### config.mk
export PLATFORM = ihp-sg13g2
export DESIGN_NAME = pkt_capture_ctrl
export DESIGN_NICKNAME = d
export VERILOG_FILES = /design/src/rtl/pkt_capture_pkg.sv /design/src/rtl/pkt_ring_alloc.sv /design/src/rtl/pkt_capture_ctrl.sv
export SDC_FILE = /design/constraint.sdc
export NUM_CORES = 1
export LEC_CHECK = 0
export BUFFER_PORTS_ARGS = -buffer_cell sg13g2_buf_4
export CORE_MARGIN = 22
export CORE_UTILIZATION = 40
export DETAILED_ROUTE_END_ITERATION = 10
export PLACE_DENSITY = 0.62
export SYNTH_ARGS = -nofsm -noshare
export SYNTH_HDL_FRONTEND = slang
export SYNTH_SLANG_ARGS = --single-unit
### constraint.sdc
create_clock -name clk -period 2.4 [get_ports clk]
set_input_delay 0.48 -clock clk [delete_from_list [all_inputs] [get_ports clk]]
set_output_delay 0.48 -clock clk [all_outputs]
set_load 0.02 [all_outputs]
### src/rtl/pkt_capture_pkg.sv
// Shared types and constants for the packet capture front end.
package pkt_capture_pkg;

  typedef enum logic [2:0] {
    IDLE,
    CAPTURE,
    DROP,
    ISSUE,
    WAIT
  } state_t;

  localparam int CTRL_VALID_BIT = 31;
  localparam int CTRL_TRUNC_BIT = 16;
  localparam int CTRL_LEN_MSB   = 15;
  localparam int WORD_BYTES     = 4;

  function automatic logic [31:0] make_control(input logic valid,
                                               input logic trunc,
                                               input logic [CTRL_LEN_MSB:0] len);
    logic [31:0] c;
    c                 = '0;
    c[CTRL_VALID_BIT] = valid;
    c[CTRL_TRUNC_BIT] = trunc;
    c[CTRL_LEN_MSB:0] = len;
    return c;
  endfunction

endpackage

### src/rtl/pkt_ring_alloc.sv
// Ring buffer write pointer: wraps to the base at allocation when a
// maximum-size frame would not fit, advances to the frame end on completion.
module pkt_ring_alloc #(
  parameter logic [31:0] BUF_BASE      = 32'h0000_0000,
  parameter logic [31:0] BUF_BYTES     = 32'h0010_0000,
  parameter int          MAX_PKT_BYTES = 2048
) (
  input  logic        clk,
  input  logic        reset,
  input  logic        i_alloc,
  input  logic        i_advance,
  input  logic [31:0] i_next_ptr,
  output logic [31:0] o_alloc_addr
);

  logic [31:0] r_wr_ptr;
  logic [32:0] w_need;
  logic [32:0] w_limit;
  logic        w_wrap;

  // 33-bit compare so a pointer near 2^32 cannot overflow into a false fit
  assign w_need       = {1'b0, r_wr_ptr} + 33'(MAX_PKT_BYTES);
  assign w_limit      = {1'b0, BUF_BASE} + {1'b0, BUF_BYTES};
  assign w_wrap       = w_need > w_limit;
  assign o_alloc_addr = w_wrap ? BUF_BASE : r_wr_ptr;

  always_ff @(posedge clk) begin
    if (!reset) begin
      r_wr_ptr <= BUF_BASE;
    end else if (i_alloc) begin
      r_wr_ptr <= o_alloc_addr;
    end else if (i_advance) begin
      r_wr_ptr <= i_next_ptr;
    end
  end

endmodule

### src/rtl/pkt_capture_ctrl.sv
// Frame capture front end: stream sink -> packet FIFO plus one DDR descriptor
// per frame. Define CAPTURE_STATS_EN to add saturating frame statistics.
module pkt_capture_ctrl
  import pkt_capture_pkg::*;
#(
  parameter logic [31:0] BUF_BASE      = 32'h0000_0000,
  parameter logic [31:0] BUF_BYTES     = 32'h0010_0000,
  parameter int          MAX_PKT_BYTES = 2048
) (
  input  logic        clk,
  input  logic        reset,
  input  logic        capture_en,
  input  logic [31:0] in_data,
  input  logic        in_valid,
  input  logic        in_sop,
  input  logic        in_eop,
  input  logic [1:0]  in_empty,
  output logic        in_ready,
  output logic        fifo_wr,
  output logic [31:0] fifo_in,
  input  logic        fifo_full,
  output logic        wr_ctrl,
  input  logic        wr_ctrl_rdy,
  output logic [31:0] pkt_begin,
  output logic [31:0] pkt_end,
  output logic [31:0] control
`ifdef CAPTURE_STATS_EN
  ,
  output logic [31:0] stat_pkts,
  output logic [31:0] stat_drops,
  output logic [31:0] stat_trunc
`endif
);

  localparam logic [15:0] MAX_WORDS = 16'(MAX_PKT_BYTES / WORD_BYTES);

  state_t      r_state;
  logic [31:0] r_begin;
  logic [15:0] r_words;
  logic [15:0] r_bytes;
  logic        r_trunc;
  logic        r_fifo_wr;
  logic [31:0] r_fifo_in;
  logic        r_wr_ctrl;
  logic [31:0] r_pkt_begin;
  logic [31:0] r_pkt_end;
  logic [31:0] r_control;

  logic        w_ready;
  logic        w_accept;
  logic        w_sop_cap;
  logic        w_drop_start;
  logic        w_release;
  logic [15:0] w_beat_bytes;
  logic [31:0] w_pkt_end;
  logic [31:0] w_alloc_addr;

  always_comb begin
    w_ready = 1'b0;
    case (r_state)
      IDLE, DROP: w_ready = 1'b1;
      CAPTURE:    w_ready = !fifo_full;
      default:    w_ready = 1'b0;
    endcase
  end

  // Held low while reset is asserted so upstream never sees a ready in reset
  assign in_ready     = reset && w_ready;
  assign w_accept     = in_valid && in_ready;
  assign w_sop_cap    = (r_state == IDLE) && w_accept && in_sop && capture_en;
  assign w_drop_start = (r_state == IDLE) && w_accept && in_sop && !capture_en;
  assign w_release    = (r_state == WAIT) && wr_ctrl_rdy;
  assign w_beat_bytes = in_eop ? (16'(WORD_BYTES) - {14'd0, in_empty}) : 16'(WORD_BYTES);
  assign w_pkt_end    = r_begin + {14'd0, r_words, 2'b00};

  pkt_ring_alloc #(
    .BUF_BASE      (BUF_BASE),
    .BUF_BYTES     (BUF_BYTES),
    .MAX_PKT_BYTES (MAX_PKT_BYTES)
  ) u_ring_alloc (
    .clk          (clk),
    .reset        (reset),
    .i_alloc      (w_sop_cap),
    .i_advance    (w_release),
    .i_next_ptr   (r_pkt_end),
    .o_alloc_addr (w_alloc_addr)
  );

  always_ff @(posedge clk) begin
    if (!reset) begin
      r_state     <= IDLE;
      r_begin     <= BUF_BASE;
      r_words     <= '0;
      r_bytes     <= '0;
      r_trunc     <= 1'b0;
      r_fifo_wr   <= 1'b0;
      r_fifo_in   <= '0;
      r_wr_ctrl   <= 1'b0;
      r_pkt_begin <= BUF_BASE;
      r_pkt_end   <= BUF_BASE;
      r_control   <= '0;
    end else begin
      r_fifo_wr <= 1'b0;
      r_wr_ctrl <= 1'b0;
      case (r_state)
        IDLE: begin
          if (w_sop_cap) begin
            r_begin   <= w_alloc_addr;
            r_words   <= 16'd1;
            r_bytes   <= w_beat_bytes;
            r_trunc   <= 1'b0;
            r_fifo_wr <= 1'b1;
            r_fifo_in <= in_data;
            r_state   <= in_eop ? ISSUE : CAPTURE;
          end else if (w_drop_start) begin
            // A single-beat dropped frame is already over
            r_state <= in_eop ? IDLE : DROP;
          end
        end
        CAPTURE: begin
          if (w_accept) begin
            if (r_words < MAX_WORDS) begin
              r_fifo_wr <= 1'b1;
              r_fifo_in <= in_data;
              r_words   <= r_words + 16'd1;
              r_bytes   <= r_bytes + w_beat_bytes;
            end else begin
              r_trunc <= 1'b1;
            end
            if (in_eop) begin
              r_state <= ISSUE;
            end
          end
        end
        DROP: begin
          if (w_accept && in_eop) begin
            r_state <= IDLE;
          end
        end
        ISSUE: begin
          r_pkt_begin <= r_begin;
          r_pkt_end   <= w_pkt_end;
          r_control   <= make_control(1'b1, r_trunc, r_bytes);
          r_wr_ctrl   <= 1'b1;
          r_state     <= WAIT;
        end
        WAIT: begin
          if (wr_ctrl_rdy) begin
            r_control[CTRL_VALID_BIT] <= 1'b0;
            r_state                   <= IDLE;
          end
        end
        default: r_state <= IDLE;
      endcase
    end
  end

  assign fifo_wr   = r_fifo_wr;
  assign fifo_in   = r_fifo_in;
  assign wr_ctrl   = r_wr_ctrl;
  assign pkt_begin = r_pkt_begin;
  assign pkt_end   = r_pkt_end;
  assign control   = r_control;

`ifdef CAPTURE_STATS_EN
  logic [31:0] r_stat_pkts;
  logic [31:0] r_stat_drops;
  logic [31:0] r_stat_trunc;

  always_ff @(posedge clk) begin
    if (!reset) begin
      r_stat_pkts  <= '0;
      r_stat_drops <= '0;
      r_stat_trunc <= '0;
    end else begin
      if ((r_state == ISSUE) && (r_stat_pkts != '1)) begin
        r_stat_pkts <= r_stat_pkts + 32'd1;
      end
      if ((r_state == ISSUE) && r_trunc && (r_stat_trunc != '1)) begin
        r_stat_trunc <= r_stat_trunc + 32'd1;
      end
      if (w_drop_start && (r_stat_drops != '1)) begin
        r_stat_drops <= r_stat_drops + 32'd1;
      end
    end
  end

  assign stat_pkts  = r_stat_pkts;
  assign stat_drops = r_stat_drops;
  assign stat_trunc = r_stat_trunc;
`endif

endmodule

======== Word level (Yosys, flattened, before mapping) ========
Cells that the tools add are included.
operators by class
  $lt $le $gt $ge ......................... 2
  multiplexer cells ....................... 37
  reductions and logical operators ........ 20
  add/subtract/negate cells ............... 5
  eq/ne operators ......................... 12
operators with widths
  kind                    number
  $mux 32                 6
  $mux 16                 7
  $pmux 16 s2             2
  $pmux 32 s2             1
  $add 32x12->33 const B  1
  $gt 33x21->1 const B    1
  $add 32x18->32          1
  $mux 3                  6
  $add 16x1->16 const B   1
  $add 16x16->16          1
  $lt 16x10->1 const B    1
  $pmux 3 s5              1
  $ne 2x2->1 const B      6
  $logic_and 1x1->1       8
  $mux 1                  8
  $pmux 1 s2              4
  $reduce_and 4->1        2
  $eq 3x2->1 const B      2
  $reduce_bool 2->1       3
  $reduce_and 5->1        1
  $mux 2                  2
  $reduce_and 2->1        2
  $sub 3x2->4 const A     1
  $eq 3x1->1 const B      1
  other kinds (6)         7
word-level totals
  output and inout bits ................... 131
  input port bits ......................... 42
  flip-flop bits (word level) ............. 216

======== Depth between registers and ports, before layout ========
Gate-level depths: netlist (run 1).
  depth after elaboration ................. 11
  depth in mapped cells ................... 14

======== By module ========
A second synthesis (run 1) with hierarchy kept.
second synthesis, totals
  cells, all modules ...................... 1,329
  area total of the unflattened synthesis .. 20,805.4 µm²
by module, submodules not included
  module            cells each  area an instance (µm²)  instances
  pkt_capture_ctrl  1,066       16,806.5                1
  pkt_ring_alloc    263         3,998.9                 1

======== Worst setup path before layout (run 1) ========
No wires, ideal clock.
  kind .................................... input to register
  start point ............................. input reset
  end point ............................... register u_ring_alloc.r_wr_ptr[0]
  library setup time ...................... 0.122 ns
  path slack .............................. 0.366 ns
  arrival time ............................ 1.912 ns
  stages .................................. 14
  data required time ...................... 2.278 ns
  cell sequence ........................... buf_4 > nor2b_1 > and2_1 > and2_1 > buf_2 > nand3_1 > nor4_2 > and3_1 > buf_2 > inv_1 > o21ai_1 > buf_8 > a22oi_1 > nor2_1
on the way
  longest elaborated chain between the ends .. 6
ends and longest elaborated chain
  what                                          RTL line                RTL
  start: declaration                            pkt_capture_ctrl.sv:11  input logic reset,
  $logic_and 1x1->1 *                           pkt_capture_ctrl.sv:68  assign in_ready = reset && w_ready;
  named net in_ready                            pkt_capture_ctrl.sv:18  output logic in_ready,
  $logic_and 1x1->1 *                           pkt_capture_ctrl.sv:69  assign w_accept = in_valid && in_ready;
  $logic_and 1x1->1 * (3 in series)             pkt_capture_ctrl.sv:70  assign w_sop_cap = (r_state == IDLE) && w_accept && in_sop && capture_en;
  $mux 32 or $reduce_bool 2->1 (tied branches)  --
  end signal: assignment                        pkt_ring_alloc.sv:31    r_wr_ptr <= o_alloc_addr;
  end signal: assignment                        pkt_ring_alloc.sv:33    r_wr_ptr <= i_next_ptr;
  end: declaration                              pkt_ring_alloc.sv:16    logic [31:0] r_wr_ptr;
The timed path passes the listed nets; every way through them passes the cells marked *.
A chain may end at the register's enable or synchronous reset.

======== Worst setup path in the final report (run 1) ========
  start point ............................. register r_words[0]
  end point ............................... register r_pkt_end[19], in the netlist pkt_end[19]
on the way
  longest elaborated chain between the ends .. 1
ends and longest elaborated chain
  what                      RTL line                 RTL
  start: declaration        pkt_capture_ctrl.sv:39   logic [15:0] r_words;
  start signal: assignment  pkt_capture_ctrl.sv:125  r_words <= r_words + 16'd1;
  $add 32x18->32            pkt_capture_ctrl.sv:74   assign w_pkt_end = r_begin + {14'd0, r_words, 2'b00};
  end signal: assignment    pkt_capture_ctrl.sv:142  r_pkt_end <= w_pkt_end;
  end: declaration          pkt_capture_ctrl.sv:46   logic [31:0] r_pkt_end;
Every way passes these cells.

==> results of run 1 <==
[final cells by class]
type,instances,area [µm²],area share (%)
Timing Repair Buffer,215,2590,12.7
Tie cell,204,1480,7.29
Multi-Input combinational cell,646,5950,29.3
Inverter,46,250,1.23
Clock inverter,13,70.8,0.348
Clock buffer,49,1500,7.40
Sequential cell,173,8480,41.7
[kinds of logic (layout without fill, tap and decap cells)]
logic type | Yosys count | after routing | synth area share [%]
AND/OR/NAND/NOR | 389 | 389 | 20.0
AO/OA/AOI/OAI | 205 | 205 | 12.5
buffers and inverters | 174 | 323 | 9.47
flip-flops | 173 | 173 | 53.1
XOR/XNOR | 49 | 49 | 4.46
multiplexers | 3 | 3 | 0.341
other | 2 | 204 | 0.0910
[power breakdown]
part	internal [mW]	switching (mW)
Combinational	0.0678	0.134
Sequential	3.92	0.00646
Clock	1.99	0.939
Total	5.98	1.08
[critical path: stages, from the launching register on]
cell      delay, ns
dfrbpq_1       0.26
nand2_2        0.10
o21ai_1        0.26
a22oi_1        0.16
or3_1          0.21
nand3_1        0.05
nand3_1        0.14
a221oi_1       0.37
or3_1          0.17
nand4_1        0.08
a221oi_1       0.17
[through the flow]
step	instances	worst slack, ns	instance area (µm²)	util (%)	power [mW]
floorplan	1197	0.366	17400	-	4.09
global placement	1284	0.267	18700	47.9	4.16
detailed placement	1284	0.176	18700	47.9	4.16
CTS	1346	0.304	20300	51.9	7.10
global route	1346	0.108	20300	51.9	7.26
finish	1346	0.288	20300	51.9	7.06
[final timing paths]
kind	end	slack (ns)
worst min register to register	u_ring_alloc.r_wr_ptr[27]$_SDFFE_PN0P_	0.28
worst min-delay path	fifo_in[12]$_SDFFE_PN0P_	0.28
worst max-delay path	pkt_end[19]$_SDFFE_PN0P_	0.29
worst max register to register	pkt_end[19]$_SDFFE_PN0P_	0.29
[layer usage]
metal | vias to the layer above | wire, µm
Metal1 | 3887 | -
Metal2 | 3134 | 17200
Metal3 | 66 | 14600
Metal4 | 4 | 248
Metal5 | - | 11
[sequential cells by signal (all words and copies together), names as in the netlist]
register               count
control                   18
fifo_in                   32
fifo_wr                    1
pkt_begin                 20
pkt_end                   21
r_begin                   20
r_bytes                   16
r_state                    3
r_trunc                    1
r_words                   16
u_ring_alloc.r_wr_ptr     24
wr_ctrl                    1
[cell usage in the layout (no fill, tap or decap), types with 3 or more instances in the layout]
master,n
buf_16,16
inv_1,59
xor2_1,21
o21ai_1,35
and2_1,14
tiehi,173
a21oi_1,109
and3_1,6
dfrbpq_1,173
nor2b_1,6
and4_1,3
a22oi_1,52
buf_4,141
tielo,31
nand3b_1,3
nand2_1,185
nand2b_1,8
mux2_1,3
nand4_1,18
xnor2_1,28
a221oi_1,7
nor2_1,91
or3_1,4
nor3_1,9
nand3_1,20
nor4_1,5
or2_1,7
buf_1,72
buf_8,33
==> reports/qor.csv, run 1 <==
stage,metric,value,unit
run_status,status,"complete, but fails checks",
run_status,failing checks,fanout limit,
power_and_ir_drop,leakage,1290,nW
clock_network,CTS hold repair buffers,0,
finish,Antenna Cells,0,
yosys,Synth area leaders,"dfrbpq_1 53%, nand2_1 8.4%, a21oi_1 6.2%",
clock_network,CTS sink count,173,
run,maxcap violations,0,
global_route,vias in the first global route,7398,
place,post-DP HPWL,25300,µm
clock_network,CTS tree,done,
die,DIE AREA,59400,µm²
finish,area grow syn2layout,27.4,%
setup_path,CP Max Fanout,7,
setup_path,worst path required time,2.63,ns
drt,drt drc,0,
global_route,first-pass GRT wire length,49700,µm
global_route,GR peak layer,Metal2,
worst_hold_path,worst hold start,in_data[12],
die,# Taps,0,
yosys,Yosys reg bits,173,
global_route,grt Metal3 use,11.7,%
sta,Setup TNS,0,ns
global_route,pin count of the biggest net entering global routing,17,
drt,Starting DRT DRC Count,337,
die,Placeable Area,39200,µm²
drt,Antenna Violating Nets Remaining,0,
global_route,Global Route Usage Sum,7.21,%
setup_path,CP startpoint,r_words[0]$_SDFFE_PN0P_,
clock_network,clk root buf,buf_8,
yosys,"count leader, synth",nand2_1,
sta,Finish-stage setup viols,0,
yosys,synth warn,1,
yosys,Post-synth top cells,"185 x nand2_1, 173 x dfrbpq_1, 109 x a21oi_1, 91 x nor2_1, 87 x buf_1",
finish,fraction of layout cells with a size suffix above 1,14.9,%
finish,fill count,2257,
clock_network,clock-pin slew on the worst setup and hold paths,0.03,ns
clock_network,clock buffer depth,3,
setup_path,crit path launch type,flip-flop,
clock_network,worst skew pair latency,0.38,ns
sta,crit share post-route,88.0,%
drt,vias per inst,5.27,
power_and_ir_drop,VDD IR max,5.01,mV
drt,DRT Pass-1 Iters,4,
global_route,"Remaining Overflow, GRT",0,
worst_hold_path,Min-Delay Path Depth,3,
global_route,Metal4 GRT Util,0,%
sta,hold_ws,0.276,ns
drt,Routed WL per cell,23.8,µm
sta,Fmax achieved,473,MHz
clock_network,Post-CTS Resized,0,
setup_path,R2R depth,10,
die,die height,244,µm
die,Std-Cell Rows,52,
sta,"Hold Violations, Final",0,
finish,Post-layout nets,1377,
place,port bufs,141,
drt,via total after detailed routing,7091,
yosys,library cells used by synthesis,39,
global_route,Metal2 global-route usage,17.8,%
sta,RSZ-0062 raised after global routing,no,
sta,Final Slew Violations,0,
sta,max-fanout violation count,1,
yosys,Mapped Area,16000,µm²
yosys,Synth Flop Type,dfrbpq_1,
yosys,post-synth top area share,53.1,%
yosys,syn_area_per_cell,16.0,µm²
place,global placement routability congestion,0.559,
yosys,"Seq/Total Area, Yosys",53.1,%
power_and_ir_drop,Pwr Density,348,nW/µm²
worst_hold_path,worst min-delay path class,input port to flip-flop,
setup_path,Setup CP Type,flip-flop to flip-flop,
yosys,largest area contributor in the synthesized netlist,dfrbpq_1,
die,initial core utilization,40.7,%
setup_path,worst reg2reg startpoint,r_words[0]$_SDFFE_PN0P_,
die,I/O Pins,173,
clock_network,H-Tree Depth,5,
setup_path,WP data arrival,2.35,ns
sta,Slew @ Worst Pin,0.592,ns
sta,clock period minus worst slack,2.11,ns
global_route,initial antenna violation count,0,
sta,clk_skew,0.0113,ns
die,DIE WIDTH,244,µm
sta,Worst slew margin,76.4,%
setup_path,endpoint class of the critical path,flip-flop,
yosys,post-synthesis cell count,995,
clock_network,# Post-CTS Setup Buffers,0,
drt,final WL,32000,µm
clock_network,cts bufs inserted,49,
(Power assumes the default switching activity.)
==> inputs of run 2 (changes only) <==
--- a/config.mk
+++ b/config.mk
@@ -5,11 +5,10 @@
 export SDC_FILE = /design/constraint.sdc
 export NUM_CORES = 1
 export LEC_CHECK = 0
-export BUFFER_PORTS_ARGS = -buffer_cell sg13g2_buf_4
 export CORE_MARGIN = 22
 export CORE_UTILIZATION = 40
 export DETAILED_ROUTE_END_ITERATION = 10
-export PLACE_DENSITY = 0.62
+export DONT_BUFFER_PORTS = 1
 export SYNTH_ARGS = -nofsm -noshare
 export SYNTH_HDL_FRONTEND = slang
 export SYNTH_SLANG_ARGS = --single-unit
==> reports/qor.csv, run 2 (synthesized netlist as in run 1, its figures left out) <==
stage,metric,value,unit
drt,final WL,31000,µm
run_status,failing checks,fanout limit,
clock_network,CTS tree,done,
global_route,Global Route Usage Sum,6.93,%
finish,most frequent cells in the layout,"185 x nand2_1, 173 x dfrbpq_1, 173 x tiehi",
clock_network,clock-pin slew on the worst setup and hold paths,0.03,ns
drt,Metal4 wire len,626,µm
clock_network,# Post-CTS Setup Buffers,0,
clock_network,clk root buf,buf_8,
die,die height,244,µm
drt,Antenna Violating Nets Remaining,0,
power_and_ir_drop,VDD IR max,13.1,mV
power_and_ir_drop,share of power burned in registers,56.1,%
die,Placeable Area,39200,µm²
finish,fin util,46.7,%
sta,clk_skew,0.0132,ns
finish,Largest register FFs,32,
drt,via total after detailed routing,6719,
global_route,"Remaining Overflow, GRT",0,
finish,area grow syn2layout,14.7,%
finish,Post-layout nets,1237,
clock_network,cts bufs inserted,49,
clock_network,CTS sink count,173,
run,maxcap violations,0,
place,Cells after DPL,1144,
sta,"Hold Violations, Final",0,
drt,Metal2 WL,16800,µm
power_and_ir_drop,Int Pwr,5.94,mW
place,port bufs,0,
finish,fraction of layout cells with a size suffix above 1,5.06,%
power_and_ir_drop,Pwr Density,384,nW/µm²
sta,final setup margin,0.379,ns
finish,"commonest non-fill, non-tap cell in the layout",nand2_1,
clock_network,Post-CTS Resized,0,
sta,max-fanout violation count,1,
die,# Taps,0,
global_route,pin count of the biggest net entering global routing,17,
sta,RSZ-0062 raised after global routing,no,
place,global placement routability congestion,0.541,
sta,Final Slew Violations,0,
sta,Finish-stage setup viols,0,
sta,crit share post-route,84.2,%
worst_hold_path,Min-Delay Path Depth,1,
clock_network,CTS hold repair buffers,0,
die,DIE AREA,59400,µm²
drt,highest routed layer,Metal4,
sta,Setup TNS,0,ns
place,post-DP HPWL,24400,µm
place,DP Area,16700,µm²
setup_path,crit path launch type,flip-flop,
clock_network,H-Tree Depth,5,
setup_path,WP data arrival,2.25,ns
power_and_ir_drop,leakage,1380,nW
setup_path,R2R depth,9,
die,I/O Pins,173,
clock_network,clock buffer depth,3,
global_route,initial antenna violation count,0,
sta,Slew @ Worst Pin,0.533,ns
setup_path,Setup CP Type,flip-flop to flip-flop,
sta,Worst slew margin,78.8,%
drt,Routed WL per cell,25.7,µm
global_route,first-pass GRT wire length,47000,µm
die,Std-Cell Rows,52,
sta,clock period minus worst slack,2.02,ns
drt,drt drc,0,
place,pre-CTS WS,0.184,ns
global_route,vias in the first global route,6856,
clock_network,worst skew pair latency,0.38,ns
finish,Final Cell Area,18300,µm²
run_status,status,"complete, but fails checks",
power_and_ir_drop,P_sw,1.07,mW
drt,DRT Pass-1 Iters,4,
die,initial core utilization,40.7,%
finish,Antenna Cells,0,
drt,Starting DRT DRC Count,294,
setup_path,endpoint class of the critical path,flip-flop,
power_and_ir_drop,clock network fraction of design power,42.0,%
setup_path,CP Max Fanout,7,
drt,vias per inst,5.57,
drt,Routed Metal3 length,13600,µm
power_and_ir_drop,Switching Share,15.3,%
worst_hold_path,worst min-delay path class,input port to flip-flop,
power_and_ir_drop,Combinational Power Share,1.9,%
sta,Fmax achieved,495,MHz
die,DIE WIDTH,244,µm
setup_path,worst path required time,2.63,ns
finish,Finished Layout Cells,1206,
## run 2: cell type report
cell class	instances	area [µm²]
fillers	2323	20900
flip-flops and latches	173	8480
multi-input cells	646	5950
clock buffers	49	1500
tie cells	204	1480
repair buffers	75	555
inverters	46	250
clock inverters	13	70.8
## run 2: power groups by stage
stage                     clock network, mW  registers, mW  logic (mW)
after floorplan                           0           3.97       0.125
after global placement                    0           3.97       0.126
after detailed placement                  0           3.97       0.126
after CTS                              2.99           3.94       0.127
after global routing                   3.12           3.93       0.154
final                                  2.94           3.94       0.133
## run 2: path summary, 6_finish.rpt
| path | start | end | slack, ns |
|---|---|---|---|
| setup / recovery | r_words[8]$_SDFFE_PN0P_ | pkt_end[19]$_SDFFE_PN0P_ | 0.38 |
| hold / removal | reset | pkt_end[20]$_SDFFE_PN0P_ | 0.19 |
| setup reg to reg | r_words[8]$_SDFFE_PN0P_ | pkt_end[19]$_SDFFE_PN0P_ | 0.38 |
| hold reg to reg | u_ring_alloc.r_wr_ptr[27]$_SDFFE_PN0P_ | u_ring_alloc.r_wr_ptr[27]$_SDFFE_PN0P_ | 0.28 |
## run 2: worst max-delay path: stages (launching register included)
cell and delay, ns:
dfrbpq_1 0.26, xor2_1 0.21, nand4_1 0.23, a221oi_1 0.18
or4_2 0.16, nand3_1 0.13, a221oi_1 0.30, or3_1 0.15
nand4_1 0.10, a221oi_1 0.16
## run 2: stage by stage
step	hold WS [ns]	total power, mW
after global routing	0.153	7.21
final	0.194	7.01
after detailed placement	0.274	4.10
after CTS	0.174	7.05
after global placement	0.274	4.10
after floorplan	0.259	4.09
## run 2: per-layer routing
layer | vias to the layer above | track usage, %
Metal5 | - | 0
Metal4 | 0 | 0
Metal3 | 117 | 10.8
Metal2 | 2999 | 17.6
Metal1 | 3603 | -
